<file path="config.mk">
export PLATFORM = asap7
export DESIGN_NAME = ide_pio_sequencer_flat
export DESIGN_NICKNAME = d
export VERILOG_FILES = /design/src/rtl/ide_pkg.sv /design/src/rtl/ide_pio_sequencer_if.sv /design/src/rtl/ide_phase_timer.sv /design/src/rtl/ide_pio_sequencer.sv /design/src/flat_wrapper.sv
export SDC_FILE = /design/constraint.sdc
export NUM_CORES = 1
export LEC_CHECK = 0
export ABC_CLOCK_PERIOD_IN_PS = 940
export BUFFER_PORTS_ARGS = -buffer_cell BUFx2_ASAP7_75t_R
export CORE_MARGIN = 1
export CORE_UTILIZATION = 35
export CORNER = WC
export DETAILED_ROUTE_END_ITERATION = 10
export PLACE_DENSITY = 0.54
export SETUP_SLACK_MARGIN = 5.0
export SYNTH_ARGS = -nofsm -noshare
export SYNTH_HDL_FRONTEND = slang
export SYNTH_SLANG_ARGS = --single-unit
</file>
<file path="constraint.sdc">
# times in ps, capacitances in fF
create_clock -name CLKCPU -period 940 [get_ports CLKCPU]
set_input_delay 47 -clock CLKCPU [delete_from_list [all_inputs] [get_ports CLKCPU]]
set_output_delay 47 -clock CLKCPU [all_outputs]
set_load 5 [all_outputs]
</file>
<file path="src/rtl/ide_pkg.sv">
// rtl/ide_pkg.sv - shared states, default timings and helpers for the IDE PIO sequencer
package ide_pkg;

    typedef enum logic [2:0] {
        IDLE,
        SETUP,
        STROBE,
        ACK,
        HOLD,
        RECOVER
    } ide_state_t;

    localparam int DEF_CNT_W    = 4;
    localparam int DEF_T1_CYC   = 2;
    localparam int DEF_T2_CYC   = 6;
    localparam int DEF_T9_CYC   = 1;
    localparam int DEF_TREC_CYC = 4;

    // A phase of zero cycles cannot be expressed by the down-counter, so it runs as one.
    function automatic int clamp_cyc(input int cyc);
        return (cyc < 1) ? 1 : cyc;
    endfunction

endpackage

</file>
<file path="src/rtl/ide_pio_sequencer_if.sv">
// rtl/ide_pio_sequencer_if.sv - CPU bus decode inputs and IDE/ROM/DTACK outputs of the sequencer
interface ide_pio_sequencer_if;

    logic       AS_CPU_n;
    logic       RW_n;
    logic [7:0] A_HIGH;
    logic       A12;
    logic       A13;
    logic [7:0] BASE_IDE;
    logic       IDE_CONFIGURED_n;

    logic [1:0] IDE_CS_n;
    logic       IDE_IOR_n;
    logic       IDE_IOW_n;
    logic       ROM_OE_n;
    logic       DTACK_n;
    logic       IDE_ACCESS;
    logic       BUSY;

    modport master (
        output AS_CPU_n, RW_n, A_HIGH, A12, A13, BASE_IDE, IDE_CONFIGURED_n,
        input  IDE_CS_n, IDE_IOR_n, IDE_IOW_n, ROM_OE_n, DTACK_n, IDE_ACCESS, BUSY
    );

    modport slave (
        input  AS_CPU_n, RW_n, A_HIGH, A12, A13, BASE_IDE, IDE_CONFIGURED_n,
        output IDE_CS_n, IDE_IOR_n, IDE_IOW_n, ROM_OE_n, DTACK_n, IDE_ACCESS, BUSY
    );

endinterface

</file>
<file path="src/rtl/ide_phase_timer.sv">
// rtl/ide_phase_timer.sv - loadable down-counter that times each sequencer phase
module ide_phase_timer #(
    parameter int CNT_W = 4
) (
    input  logic             CLKCPU,
    input  logic             RESET,
    input  logic             load,
    input  logic [CNT_W-1:0] load_val,
    output logic             zero
);

    logic [CNT_W-1:0] count;

    assign zero = (count == '0);

    // Holds at zero until the next phase reloads it.
    always_ff @(posedge CLKCPU) begin
        if (RESET) begin
            count <= '0;
        end else if (load) begin
            count <= load_val;
        end else if (!zero) begin
            count <= count - CNT_W'(1);
        end
    end

endmodule

</file>
<file path="src/rtl/ide_pio_sequencer.sv">
// rtl/ide_pio_sequencer.sv - ATA PIO phase sequencer with boot-ROM window and DTACK generation
module ide_pio_sequencer
    import ide_pkg::*;
#(
    parameter int T1_CYC   = DEF_T1_CYC,
    parameter int T2_CYC   = DEF_T2_CYC,
    parameter int T9_CYC   = DEF_T9_CYC,
    parameter int TREC_CYC = DEF_TREC_CYC,
    parameter int CNT_W    = DEF_CNT_W
) (
    input  logic                CLKCPU,
    input  logic                RESET,
    ide_pio_sequencer_if.slave  bus
);

    localparam logic [CNT_W-1:0] T1_LD   = CNT_W'(clamp_cyc(T1_CYC) - 1);
    localparam logic [CNT_W-1:0] T2_LD   = CNT_W'(clamp_cyc(T2_CYC) - 1);
    localparam logic [CNT_W-1:0] T9_LD   = CNT_W'(clamp_cyc(T9_CYC) - 1);
    localparam logic [CNT_W-1:0] TREC_LD = CNT_W'(clamp_cyc(TREC_CYC) - 1);

    ide_state_t       state, state_nxt;
    logic             rw_q, rw_nxt;
    logic             rom_q, rom_nxt;
    logic [1:0]       cs_q, cs_nxt;
    logic             ide_en_q, ide_en_nxt;

    logic             tmr_load;
    logic [CNT_W-1:0] tmr_val;
    logic             tmr_zero;

    logic [1:0]       cs_out_q, cs_out_nxt;
    logic             ior_q, ior_nxt;
    logic             iow_q, iow_nxt;
    logic             oe_q, oe_nxt;
    logic             dtack_q, dtack_nxt;
    logic             access_q, access_nxt;
    logic             busy_q, busy_nxt;

    logic             sel;

    assign sel = !bus.IDE_CONFIGURED_n && (bus.A_HIGH == bus.BASE_IDE) && !bus.AS_CPU_n;

    ide_phase_timer #(
        .CNT_W (CNT_W)
    ) u_timer (
        .CLKCPU   (CLKCPU),
        .RESET    (RESET),
        .load     (tmr_load),
        .load_val (tmr_val),
        .zero     (tmr_zero)
    );

    always_ff @(posedge CLKCPU) begin
        if (RESET) begin
            state    <= IDLE;
            rw_q     <= 1'b1;
            rom_q    <= 1'b0;
            cs_q     <= 2'b11;
            ide_en_q <= 1'b0;
            cs_out_q <= 2'b11;
            ior_q    <= 1'b1;
            iow_q    <= 1'b1;
            oe_q     <= 1'b1;
            dtack_q  <= 1'b1;
            access_q <= 1'b0;
            busy_q   <= 1'b0;
        end else begin
            state    <= state_nxt;
            rw_q     <= rw_nxt;
            rom_q    <= rom_nxt;
            cs_q     <= cs_nxt;
            ide_en_q <= ide_en_nxt;
            cs_out_q <= cs_out_nxt;
            ior_q    <= ior_nxt;
            iow_q    <= iow_nxt;
            oe_q     <= oe_nxt;
            dtack_q  <= dtack_nxt;
            access_q <= access_nxt;
            busy_q   <= busy_nxt;
        end
    end

    always_comb begin
        state_nxt  = state;
        rw_nxt     = rw_q;
        rom_nxt    = rom_q;
        cs_nxt     = cs_q;
        ide_en_nxt = ide_en_q;
        tmr_load   = 1'b0;
        tmr_val    = '0;

        case (state)
            IDLE: begin
                if (sel) begin
                    rw_nxt    = bus.RW_n;
                    cs_nxt    = ~{bus.A13, bus.A12};
                    rom_nxt   = bus.RW_n && !ide_en_q;
                    if (!bus.RW_n) begin
                        ide_en_nxt = 1'b1;
                    end
                    tmr_load  = 1'b1;
                    tmr_val   = T1_LD;
                    state_nxt = SETUP;
                end
            end
            SETUP, STROBE: begin
                // The CPU dropping AS before DTACK aborts straight into CS hold.
                if (bus.AS_CPU_n) begin
                    tmr_load  = 1'b1;
                    tmr_val   = T9_LD;
                    state_nxt = HOLD;
                end else if (tmr_zero) begin
                    if (state == SETUP) begin
                        tmr_load  = 1'b1;
                        tmr_val   = T2_LD;
                        state_nxt = STROBE;
                    end else begin
                        state_nxt = ACK;
                    end
                end
            end
            ACK: begin
                if (bus.AS_CPU_n) begin
                    tmr_load  = 1'b1;
                    tmr_val   = T9_LD;
                    state_nxt = HOLD;
                end
            end
            HOLD: begin
                if (tmr_zero) begin
                    tmr_load  = 1'b1;
                    tmr_val   = TREC_LD;
                    state_nxt = RECOVER;
                end
            end
            RECOVER: begin
                if (tmr_zero) begin
                    state_nxt = IDLE;
                end
            end
            default: state_nxt = IDLE;
        endcase
    end

    // Outputs are decoded from the next state so every pin comes straight off a flop.
    always_comb begin
        cs_out_nxt = 2'b11;
        ior_nxt    = 1'b1;
        iow_nxt    = 1'b1;
        oe_nxt     = 1'b1;
        dtack_nxt  = 1'b1;
        access_nxt = 1'b0;
        busy_nxt   = (state_nxt != IDLE);

        if (state_nxt inside {SETUP, STROBE, ACK, HOLD}) begin
            cs_out_nxt = rom_nxt ? 2'b11 : cs_nxt;
            access_nxt = !rom_nxt;
        end

        if (state_nxt inside {STROBE, ACK}) begin
            if (!rw_nxt) begin
                iow_nxt = 1'b0;
            end else if (rom_nxt) begin
                oe_nxt = 1'b0;
            end else begin
                ior_nxt = 1'b0;
            end
        end

        if (state_nxt == ACK) begin
            dtack_nxt = 1'b0;
        end
    end

    assign bus.IDE_CS_n   = cs_out_q;
    assign bus.IDE_IOR_n  = ior_q;
    assign bus.IDE_IOW_n  = iow_q;
    assign bus.ROM_OE_n   = oe_q;
    assign bus.DTACK_n    = dtack_q;
    assign bus.IDE_ACCESS = access_q;
    assign bus.BUSY       = busy_q;

endmodule
</file>
<file path="src/flat_wrapper.sv">
// flat-port wrapper written by rule: the top's interface ports become plain ports
module ide_pio_sequencer_flat import ide_pkg::*;
#(
    parameter int T1_CYC   = DEF_T1_CYC,
    parameter int T2_CYC   = DEF_T2_CYC,
    parameter int T9_CYC   = DEF_T9_CYC,
    parameter int TREC_CYC = DEF_TREC_CYC,
    parameter int CNT_W    = DEF_CNT_W
)
  (CLKCPU, RESET, bus_AS_CPU_n, bus_RW_n, bus_A_HIGH, bus_A12, bus_A13, bus_BASE_IDE, bus_IDE_CONFIGURED_n, bus_IDE_CS_n, bus_IDE_IOR_n, bus_IDE_IOW_n, bus_ROM_OE_n, bus_DTACK_n, bus_IDE_ACCESS, bus_BUSY);
  ide_pio_sequencer_if bus_i ();
  input  logic CLKCPU;
  input  logic RESET;
  input wire logic [$bits(bus_i.AS_CPU_n)-1:0] bus_AS_CPU_n;
  input wire logic [$bits(bus_i.RW_n)-1:0] bus_RW_n;
  input wire logic [$bits(bus_i.A_HIGH)-1:0] bus_A_HIGH;
  input wire logic [$bits(bus_i.A12)-1:0] bus_A12;
  input wire logic [$bits(bus_i.A13)-1:0] bus_A13;
  input wire logic [$bits(bus_i.BASE_IDE)-1:0] bus_BASE_IDE;
  input wire logic [$bits(bus_i.IDE_CONFIGURED_n)-1:0] bus_IDE_CONFIGURED_n;
  output wire logic [$bits(bus_i.IDE_CS_n)-1:0] bus_IDE_CS_n;
  output wire logic [$bits(bus_i.IDE_IOR_n)-1:0] bus_IDE_IOR_n;
  output wire logic [$bits(bus_i.IDE_IOW_n)-1:0] bus_IDE_IOW_n;
  output wire logic [$bits(bus_i.ROM_OE_n)-1:0] bus_ROM_OE_n;
  output wire logic [$bits(bus_i.DTACK_n)-1:0] bus_DTACK_n;
  output wire logic [$bits(bus_i.IDE_ACCESS)-1:0] bus_IDE_ACCESS;
  output wire logic [$bits(bus_i.BUSY)-1:0] bus_BUSY;
  assign bus_i.AS_CPU_n = bus_AS_CPU_n;
  assign bus_i.RW_n = bus_RW_n;
  assign bus_i.A_HIGH = bus_A_HIGH;
  assign bus_i.A12 = bus_A12;
  assign bus_i.A13 = bus_A13;
  assign bus_i.BASE_IDE = bus_BASE_IDE;
  assign bus_i.IDE_CONFIGURED_n = bus_IDE_CONFIGURED_n;
  assign bus_IDE_CS_n = bus_i.IDE_CS_n;
  assign bus_IDE_IOR_n = bus_i.IDE_IOR_n;
  assign bus_IDE_IOW_n = bus_i.IDE_IOW_n;
  assign bus_ROM_OE_n = bus_i.ROM_OE_n;
  assign bus_DTACK_n = bus_i.DTACK_n;
  assign bus_IDE_ACCESS = bus_i.IDE_ACCESS;
  assign bus_BUSY = bus_i.BUSY;
  ide_pio_sequencer #(.T1_CYC(T1_CYC), .T2_CYC(T2_CYC), .T9_CYC(T9_CYC), .TREC_CYC(TREC_CYC), .CNT_W(CNT_W)) u_core (.CLKCPU(CLKCPU), .RESET(RESET), .bus(bus_i));
endmodule
</file>
==> results of run 1 <==
[power breakdown]
part           internal [W]  switching (W)   total (W)  leakage [nW]
sequential        0.0000255     0.00000296   0.0000285          58.9
clock            0.00000296     0.00000642  0.00000939          3.89
combinational     0.0000170      0.0000168   0.0000340           167
total             0.0000454      0.0000262   0.0000719           230
[cells in the mapped netlist (3+ instances only)]
cell type | number | share of area
DFFHQNx1 | 20 | 0.36
AO21x1 | 6 | 0.032
NAND2x1 | 8 | 0.043
OA211x2 | 4 | 0.029
AOI21x1 | 4 | 0.029
AND2x2 | 6 | 0.032
AND4x2 | 3 | 0.022
OR2x2 | 5 | 0.027
INVx1 | 22 | 0.059
OA21x2 | 6 | 0.038
NOR2x1 | 6 | 0.032
XNOR2x2 | 5 | 0.049
OR4x2 | 3 | 0.022
OR3x1 | 11 | 0.059
[kinds of logic after synthesis]
| family | synth area share |
|---|---|
| AOI/OAI and AO/OA | 0.193 |
| and+or+nand+nor | 0.303 |
| DFF | 0.358 |
| buffers and inverters | 0.0968 |
| xor gates and xnor gates | 0.0493 |
[worst max path at each step]
stage,from,end,cells past startpoint
detailed placement,u_core.state[1]$_SDFF_PP0_,u_core.bus.IDE_CS_n[0]$_SDFF_PP1_,6
finish,u_core.state[1]$_SDFF_PP0_,u_core.bus.IDE_CS_n[0]$_SDFF_PP1_,6
floorplan,u_core.state[1]$_SDFF_PP0_,u_core.bus.IDE_CS_n[0]$_SDFF_PP1_,7
global placement,u_core.state[1]$_SDFF_PP0_,u_core.bus.IDE_CS_n[0]$_SDFF_PP1_,6
CTS,u_core.state[1]$_SDFF_PP0_,u_core.bus.IDE_CS_n[0]$_SDFF_PP1_,6
global route,u_core.state[1]$_SDFF_PP0_,u_core.bus.IDE_CS_n[1]$_SDFF_PP1_,6
[flip-flops by register name (all words and copies together), names as in the netlist]
| signal | cells |
|---|---|
| u_core.bus.IDE_IOW_n | 1 |
| u_core.bus.IDE_CS_n | 2 |
| u_core.cs_q | 2 |
| u_core.bus.BUSY | 1 |
| u_core.bus.IDE_IOR_n | 1 |
| u_core.ide_en_q | 1 |
| u_core.rw_q | 1 |
| u_core.bus.IDE_ACCESS | 1 |
| u_core.rom_q | 1 |
| u_core.bus.ROM_OE_n | 1 |
| u_core.bus.DTACK_n | 1 |
| u_core.u_timer.count | 4 |
| u_core.state | 3 |
[routing by layer]
| metal | track usage | up-vias | share of wire |
|---|---|---|---|
| M3 | 0.100 | 62 | 0.48 |
| M2 | 0.103 | 608 | 0.38 |
| M6 | 0 | 0 | 0 |
| M5 | 0.0284 | 0 | 0.047 |
| M1 | - | 496 | - |
| M4 | 0.0224 | 12 | 0.090 |
| M7 | 0 | - | 0 |
[cell type report]
class	count	area, µm²
repair buffers	30	2.19
multi-input cells	83	8.86
flip-flops and latches	20	5.83
well taps	48	1.40
inverters	22	0.962
fillers	226	24.2
clock inverters	1	0.0729
clock buffers	3	0.219
[tightest hold or removal path, stage by stage]
cell,delay (ps)
BUFx2,24
OR3x1,26
AOI21x1,14
[stage by stage]
step | instance area (µm²) | setup WS (ps) | util | power [W] | hold WS [ps]
final | 19.5 | 433 | 0.447 | 0.0000719 | 11.7
after CTS | 19.5 | 437 | 0.447 | 0.0000719 | 9.97
after floorplan | 16.3 | 485 | - | 0.0000588 | 60.4
after detailed placement | 19.2 | 443 | 0.440 | 0.0000631 | 87.0
after global placement | 19.2 | 453 | 0.440 | 0.0000630 | 86.7
after global routing | 19.5 | 417 | 0.447 | 0.0000747 | 3.71
==> key figures, run 1 <==
Synthesis
  • Mapped Area: 16.3 µm²
  • Main synth FF type: DFFHQNx1
  • Synth Warn #: 1
  • Post-Synthesis Cells: 130
  • Post-synthesis sequential area ratio: 0.358
  • Async S/R FF share, synth: 0
  • Count of cell types in the netlist: 29
  • Synth Net Count: about 150
  • Avg Inst Size Synth: 0.125 µm²
  • #FFs+latches synth: 20

Timing
  • Fin. Hold Viols: 0
  • Clock Skew: between 6 and 7 ps
  • RSZ-0062 raised after global routing: false
  • Final setup TNS: 0 ps
  • Slew HR: 0.566
  • Minimum clock period: 507 ps
  • Max Fclk: 1970 MHz
  • Final Cycle Share: 0.539
  • Worst-margin pin slew: between 100 and 150 ps
  • Slew Limit Fails: 0
  • Final Setup Violations: 0

Critical path
  • Crit start category: register
  • CP required: 992 ps
  • Slowest CP cell: DFFHQNx1
  • Worst R2R End: u_core.bus.IDE_CS_n[0]$_SDFF_PP1_
  • Worst Path Buf+Inv: 0
  • Cells along the critical path: NAND2x2 > AO21x1 > OR5x1 > NOR3x1 > AO211x2 > OR4x2
  • Top Family by Delay on Critical Path: simple AND/OR/NAND/NOR gates
  • Max incr delay on CP: 130 ps
  • Reg2reg setup slack: between 400 and 500 ps
  • Reg-to-reg startpoint: u_core.state[1]$_SDFF_PP0_
  • Critical-path maximum fanout: 11
  • R2R cell count: 6
  • CP arrival: 559 ps
  • Kind of critical path: register to register
  • Setup crit end kind: register

CTS
  • Hold Buf Count CTS: 0
  • CTS resizes: 0
  • Num CTS Buffers: 3
  • Root buffer cell: BUFx2
  • TritonCTS clock tree: built
  • Clock Path Buffers: 2
  • CTS H-tree depth: 1
  • Clock latency on the worst-skew pair: ~70 ps
  • Clock transition at the registers of the reported paths: between 50 and 60 ps
  • Clk sink count: 20
  • Post-CTS Setup Inserts: 0

Drt
  • DRT Pass-1 Iters: 3
  • Drt total wl: between 200 and 300 µm
  • M2 WL: approximately 110 µm
  • DR WL M3: ~140 µm
  • # DRC: 0
  • Via count: approximately 1,200
  • 1st-iter DRT viols: 21
  • DR WL M4: about 27 µm
  • Avg Vias per Cell: ~5.7
  • Routed Antenna Nets: 0
  • Drt wl/cell: about 1.4 µm

Power and ir drop
  • Peak supply drop: a little under 600 µV
  • Static leakage: approximately 230 nW
  • Cell Pwr Density: ~3700 nW/µm²

Floorplan
  • Num rows: 24
  • Area of the core: 43.7 µm²
  • Die W: between 8 and 9 µm
  • Die H: between 8 and 9 µm
  • Ports: 31
  • Die ar.: ~78 µm²
  • Initial Utilization: 0.372

Layout
  • Ant diodes: 0
  • Most frequent cells in the layout: BUFx2, INVx1, DFFHQNx1
  • Layout area overhead: 20.1%
  • Fin cells: 207
  • Fin nets: ~180
  • Fraction of layout cells with a size suffix above 1: 0.434
  • Commonest non-fill, non-tap cell in the layout: BUFx2

Hold path
  • Worst hold path type: input port to register
  • Worst Hold Depth: 3
  • Hold EP: u_core.ide_en_q$_SDFFE_PP0P_
  • Hold wc startpoint: bus_RW_n

Place
  • Placed cell count: between 200 and 250
  • Dpl hpwl: about 250 µm
  • GP Congestion: around 0.5
  • Port buffer count: 30

GRT
  • Vias in the first global route: roughly 1,200
  • Gr ovfl total: 0
  • Global-route wire length before repair: approximately 510 µm
  • Pin count of the biggest net entering global routing: 18
  • Total track usage: 0.0517

Flow run
  • Max cap viols: 0

Run status
  • Run status: complete, no violations
(Power assumes the default switching activity.)
==> inputs of run 2 (changes only) <==
ABC_CLOCK_PERIOD_IN_PS = 490   (was 940)
clock period = 490 ps   (was 940 ps; I/O delays follow)
==> key figures, run 2 (synthesis gave the netlist of run 1 again) <==
Drt
  • Uppermost layer routed: M5
  • Via count: between 1,000 and 1,500
  • DR WL M3: about 130 µm
  • M2 WL: around 110 µm
  • Routed Antenna Nets: 0
  • Drt wl/cell: 1.36 µm
  • # DRC: 0
  • Drt total wl: around 290 µm
  • Avg Vias per Cell: 5.47
  • DR WL M4: 32 µm
  • 1st-iter DRT viols: 12
  • DRT Pass-1 Iters: 2

CTS
  • Post-CTS Setup Inserts: 0
  • Clock latency on the worst-skew pair: ~69 ps
  • Clock Path Buffers: 2
  • Clock transition at the registers of the reported paths: 55 ps
  • Root buffer cell: BUFx2
  • Clk sink count: 20
  • CTS resizes: 0
  • Num CTS Buffers: 3
  • CTS H-tree depth: 1
  • TritonCTS clock tree: built

Timing
  • RSZ-0062 raised after global routing: false
  • Slew Limit Fails: 0
  • Final Cycle Share: 0.944
  • Fin. Hold Viols: 0
  • Max Fclk: 2160 MHz
  • Minimum hold slack: about 2.0 ps
  • Clock Skew: around 5.2 ps
  • Minimum clock period: between 400 and 500 ps
  • Slew HR: 0.675
  • Worst-margin pin slew: a little over 100 ps
  • Final setup TNS: 0 ps
  • Final Setup Violations: 0

Place
  • Port buffer count: 30
  • Dpl hpwl: around 250 µm
  • GP Congestion: a little under 0.5

Floorplan
  • Initial Utilization: 0.372
  • Ports: 31
  • Area of the core: roughly 44 µm²
  • Die W: approximately 8.8 µm
  • Die H: between 8 and 9 µm
  • Num rows: 24
  • Die ar.: between 70 and 80 µm²

Critical path
  • CP required: ~560 ps
  • Reg2reg setup slack: between 20 and 30 ps
  • Kind of critical path: register to register
  • CP arrival: around 530 ps
  • Max incr delay on CP: roughly 100 ps
  • Setup crit end kind: register
  • Slowest CP cell: DFFHQNx1
  • Worst R2R End: u_core.bus.IDE_CS_n[0]$_SDFF_PP1_
  • Critical-path maximum fanout: 6
  • R2R cell count: 6
  • Crit start category: register
  • Reg-to-reg startpoint: u_core.state[1]$_SDFF_PP0_
  • Cells along the critical path: NAND2x2 > AO21x1 > OR5x1 > OR3x1 > OA211x2 > OR4x2

Layout
  • Max FFs per register: 4
  • Ant diodes: 0
  • Fill cells: 246
  • Final Core Density: 0.462
  • Layout area overhead: 24.1%
  • Commonest non-fill, non-tap cell in the layout: BUFx2
  • Most frequent cells in the layout: BUFx2, INVx1, DFFHQNx1
  • Fraction of layout cells with a size suffix above 1: 0.464
  • Biggest regs: u_core.u_timer.count (4), u_core.state (3)
  • Fin nets: around 190
  • Largest Register: u_core.u_timer.count

Run status
  • Run status: complete, no violations

Flow run
  • Max cap viols: 0

Power and ir drop
  • Static leakage: 242 nW
  • Cell Pwr Density: between 6000 and 7000 nW/µm²
  • Peak supply drop: between 1000 and 1500 µV
  • Final Power: between 0.0001 and 0.00015 W

Hold path
  • Worst Hold Depth: 2
  • Hold EP: u_core.bus.BUSY$_SDFF_PP0_
  • Worst hold path type: input port to register
  • Hold wc startpoint: RESET

GRT
  • Global-route wire length before repair: between 400 and 500 µm
  • Vias in the first global route: approximately 1,200
  • Gr ovfl total: 0
  • Total track usage: 0.0496
  • Pin count of the biggest net entering global routing: 18
==> run 2: cell types whose count changed in the layout (fill, tap and decap cells not counted), sizes merged <==
| cell | before | now |
|---|---|---|
| BUF | 33 | 42 |
==> run 2: through the flow <==
step	setup WS (ps)	instance area (µm²)	instances
4_1_cts	26.4	20.2	216
6_report	27.4	20.2	216
5_1_grt	15.4	20.2	216
3_5_place_dp	32.2	19.5	207
2_1_floorplan	35.1	16.3	130
3_3_place_gp	39.5	19.5	207
==> run 2: how the worst max path moves through the flow <==
stage                                    start  depth (start not counted)  slack, ps                                end
floorplan           u_core.state[1]$_SDFF_PP0_                          7         35  u_core.bus.IDE_CS_n[0]$_SDFF_PP1_
global placement    u_core.state[1]$_SDFF_PP0_                          6         39  u_core.bus.IDE_CS_n[0]$_SDFF_PP1_
detailed placement  u_core.state[1]$_SDFF_PP0_                          6         32  u_core.bus.IDE_CS_n[0]$_SDFF_PP1_
CTS                 u_core.state[1]$_SDFF_PP0_                          6         26  u_core.bus.IDE_CS_n[0]$_SDFF_PP1_
global route        u_core.state[1]$_SDFF_PP0_                          6         15  u_core.bus.IDE_CS_n[0]$_SDFF_PP1_
finish              u_core.state[1]$_SDFF_PP0_                          6         27  u_core.bus.IDE_CS_n[0]$_SDFF_PP1_
==> run 2: routing by layer <==
| layer | up-vias | GRT usage |
|---|---|---|
| M1 | 514 | - |
| M2 | 594 | 0.100 |
| M3 | 63 | 0.0914 |
| M4 | 11 | 0.0255 |
| M5 | 0 | 0.0273 |
| M6 | 0 | 0 |
| M7 | - | 0 |
==> run 2: critical path: cells and delay by family, from the launching register on <==
kind               cells  cell delay [ps]
and+or+nand+nor        4              253
DFF                    1              102
AOI/OAI and AO/OA      2              108
==> run 2: power breakdown <==
part / internal (W) / leakage, nW / total (W) / switching, W
clock: 0.00000567 / 3.89 / 0.0000178 / 0.0000121
combinational: 0.0000336 / 179 / 0.0000675 / 0.0000337
sequential: 0.0000489 / 58.9 / 0.0000532 / 0.00000423
total: 0.0000882 / 242 / 0.000139 / 0.0000501
==> run 2: cell type report <==
class                      count  area (µm²)  share of cell area
inverter                      22       0.962              0.0477
tap                           48        1.40              0.0693
clock inverter                 1      0.0729             0.00361
multi-input combinational     83        8.86               0.439
clock buffer                   3       0.219              0.0108
timing repair buffer          39        2.84               0.141
sequential                    20        5.83               0.289
==> run 2: timing repair <==
action | 4_1_cts | 5_1_grt
setup endpoints to repair | 0 | 0
hold buffers | 5 | 0
hold endpoints to repair | 4 | 0
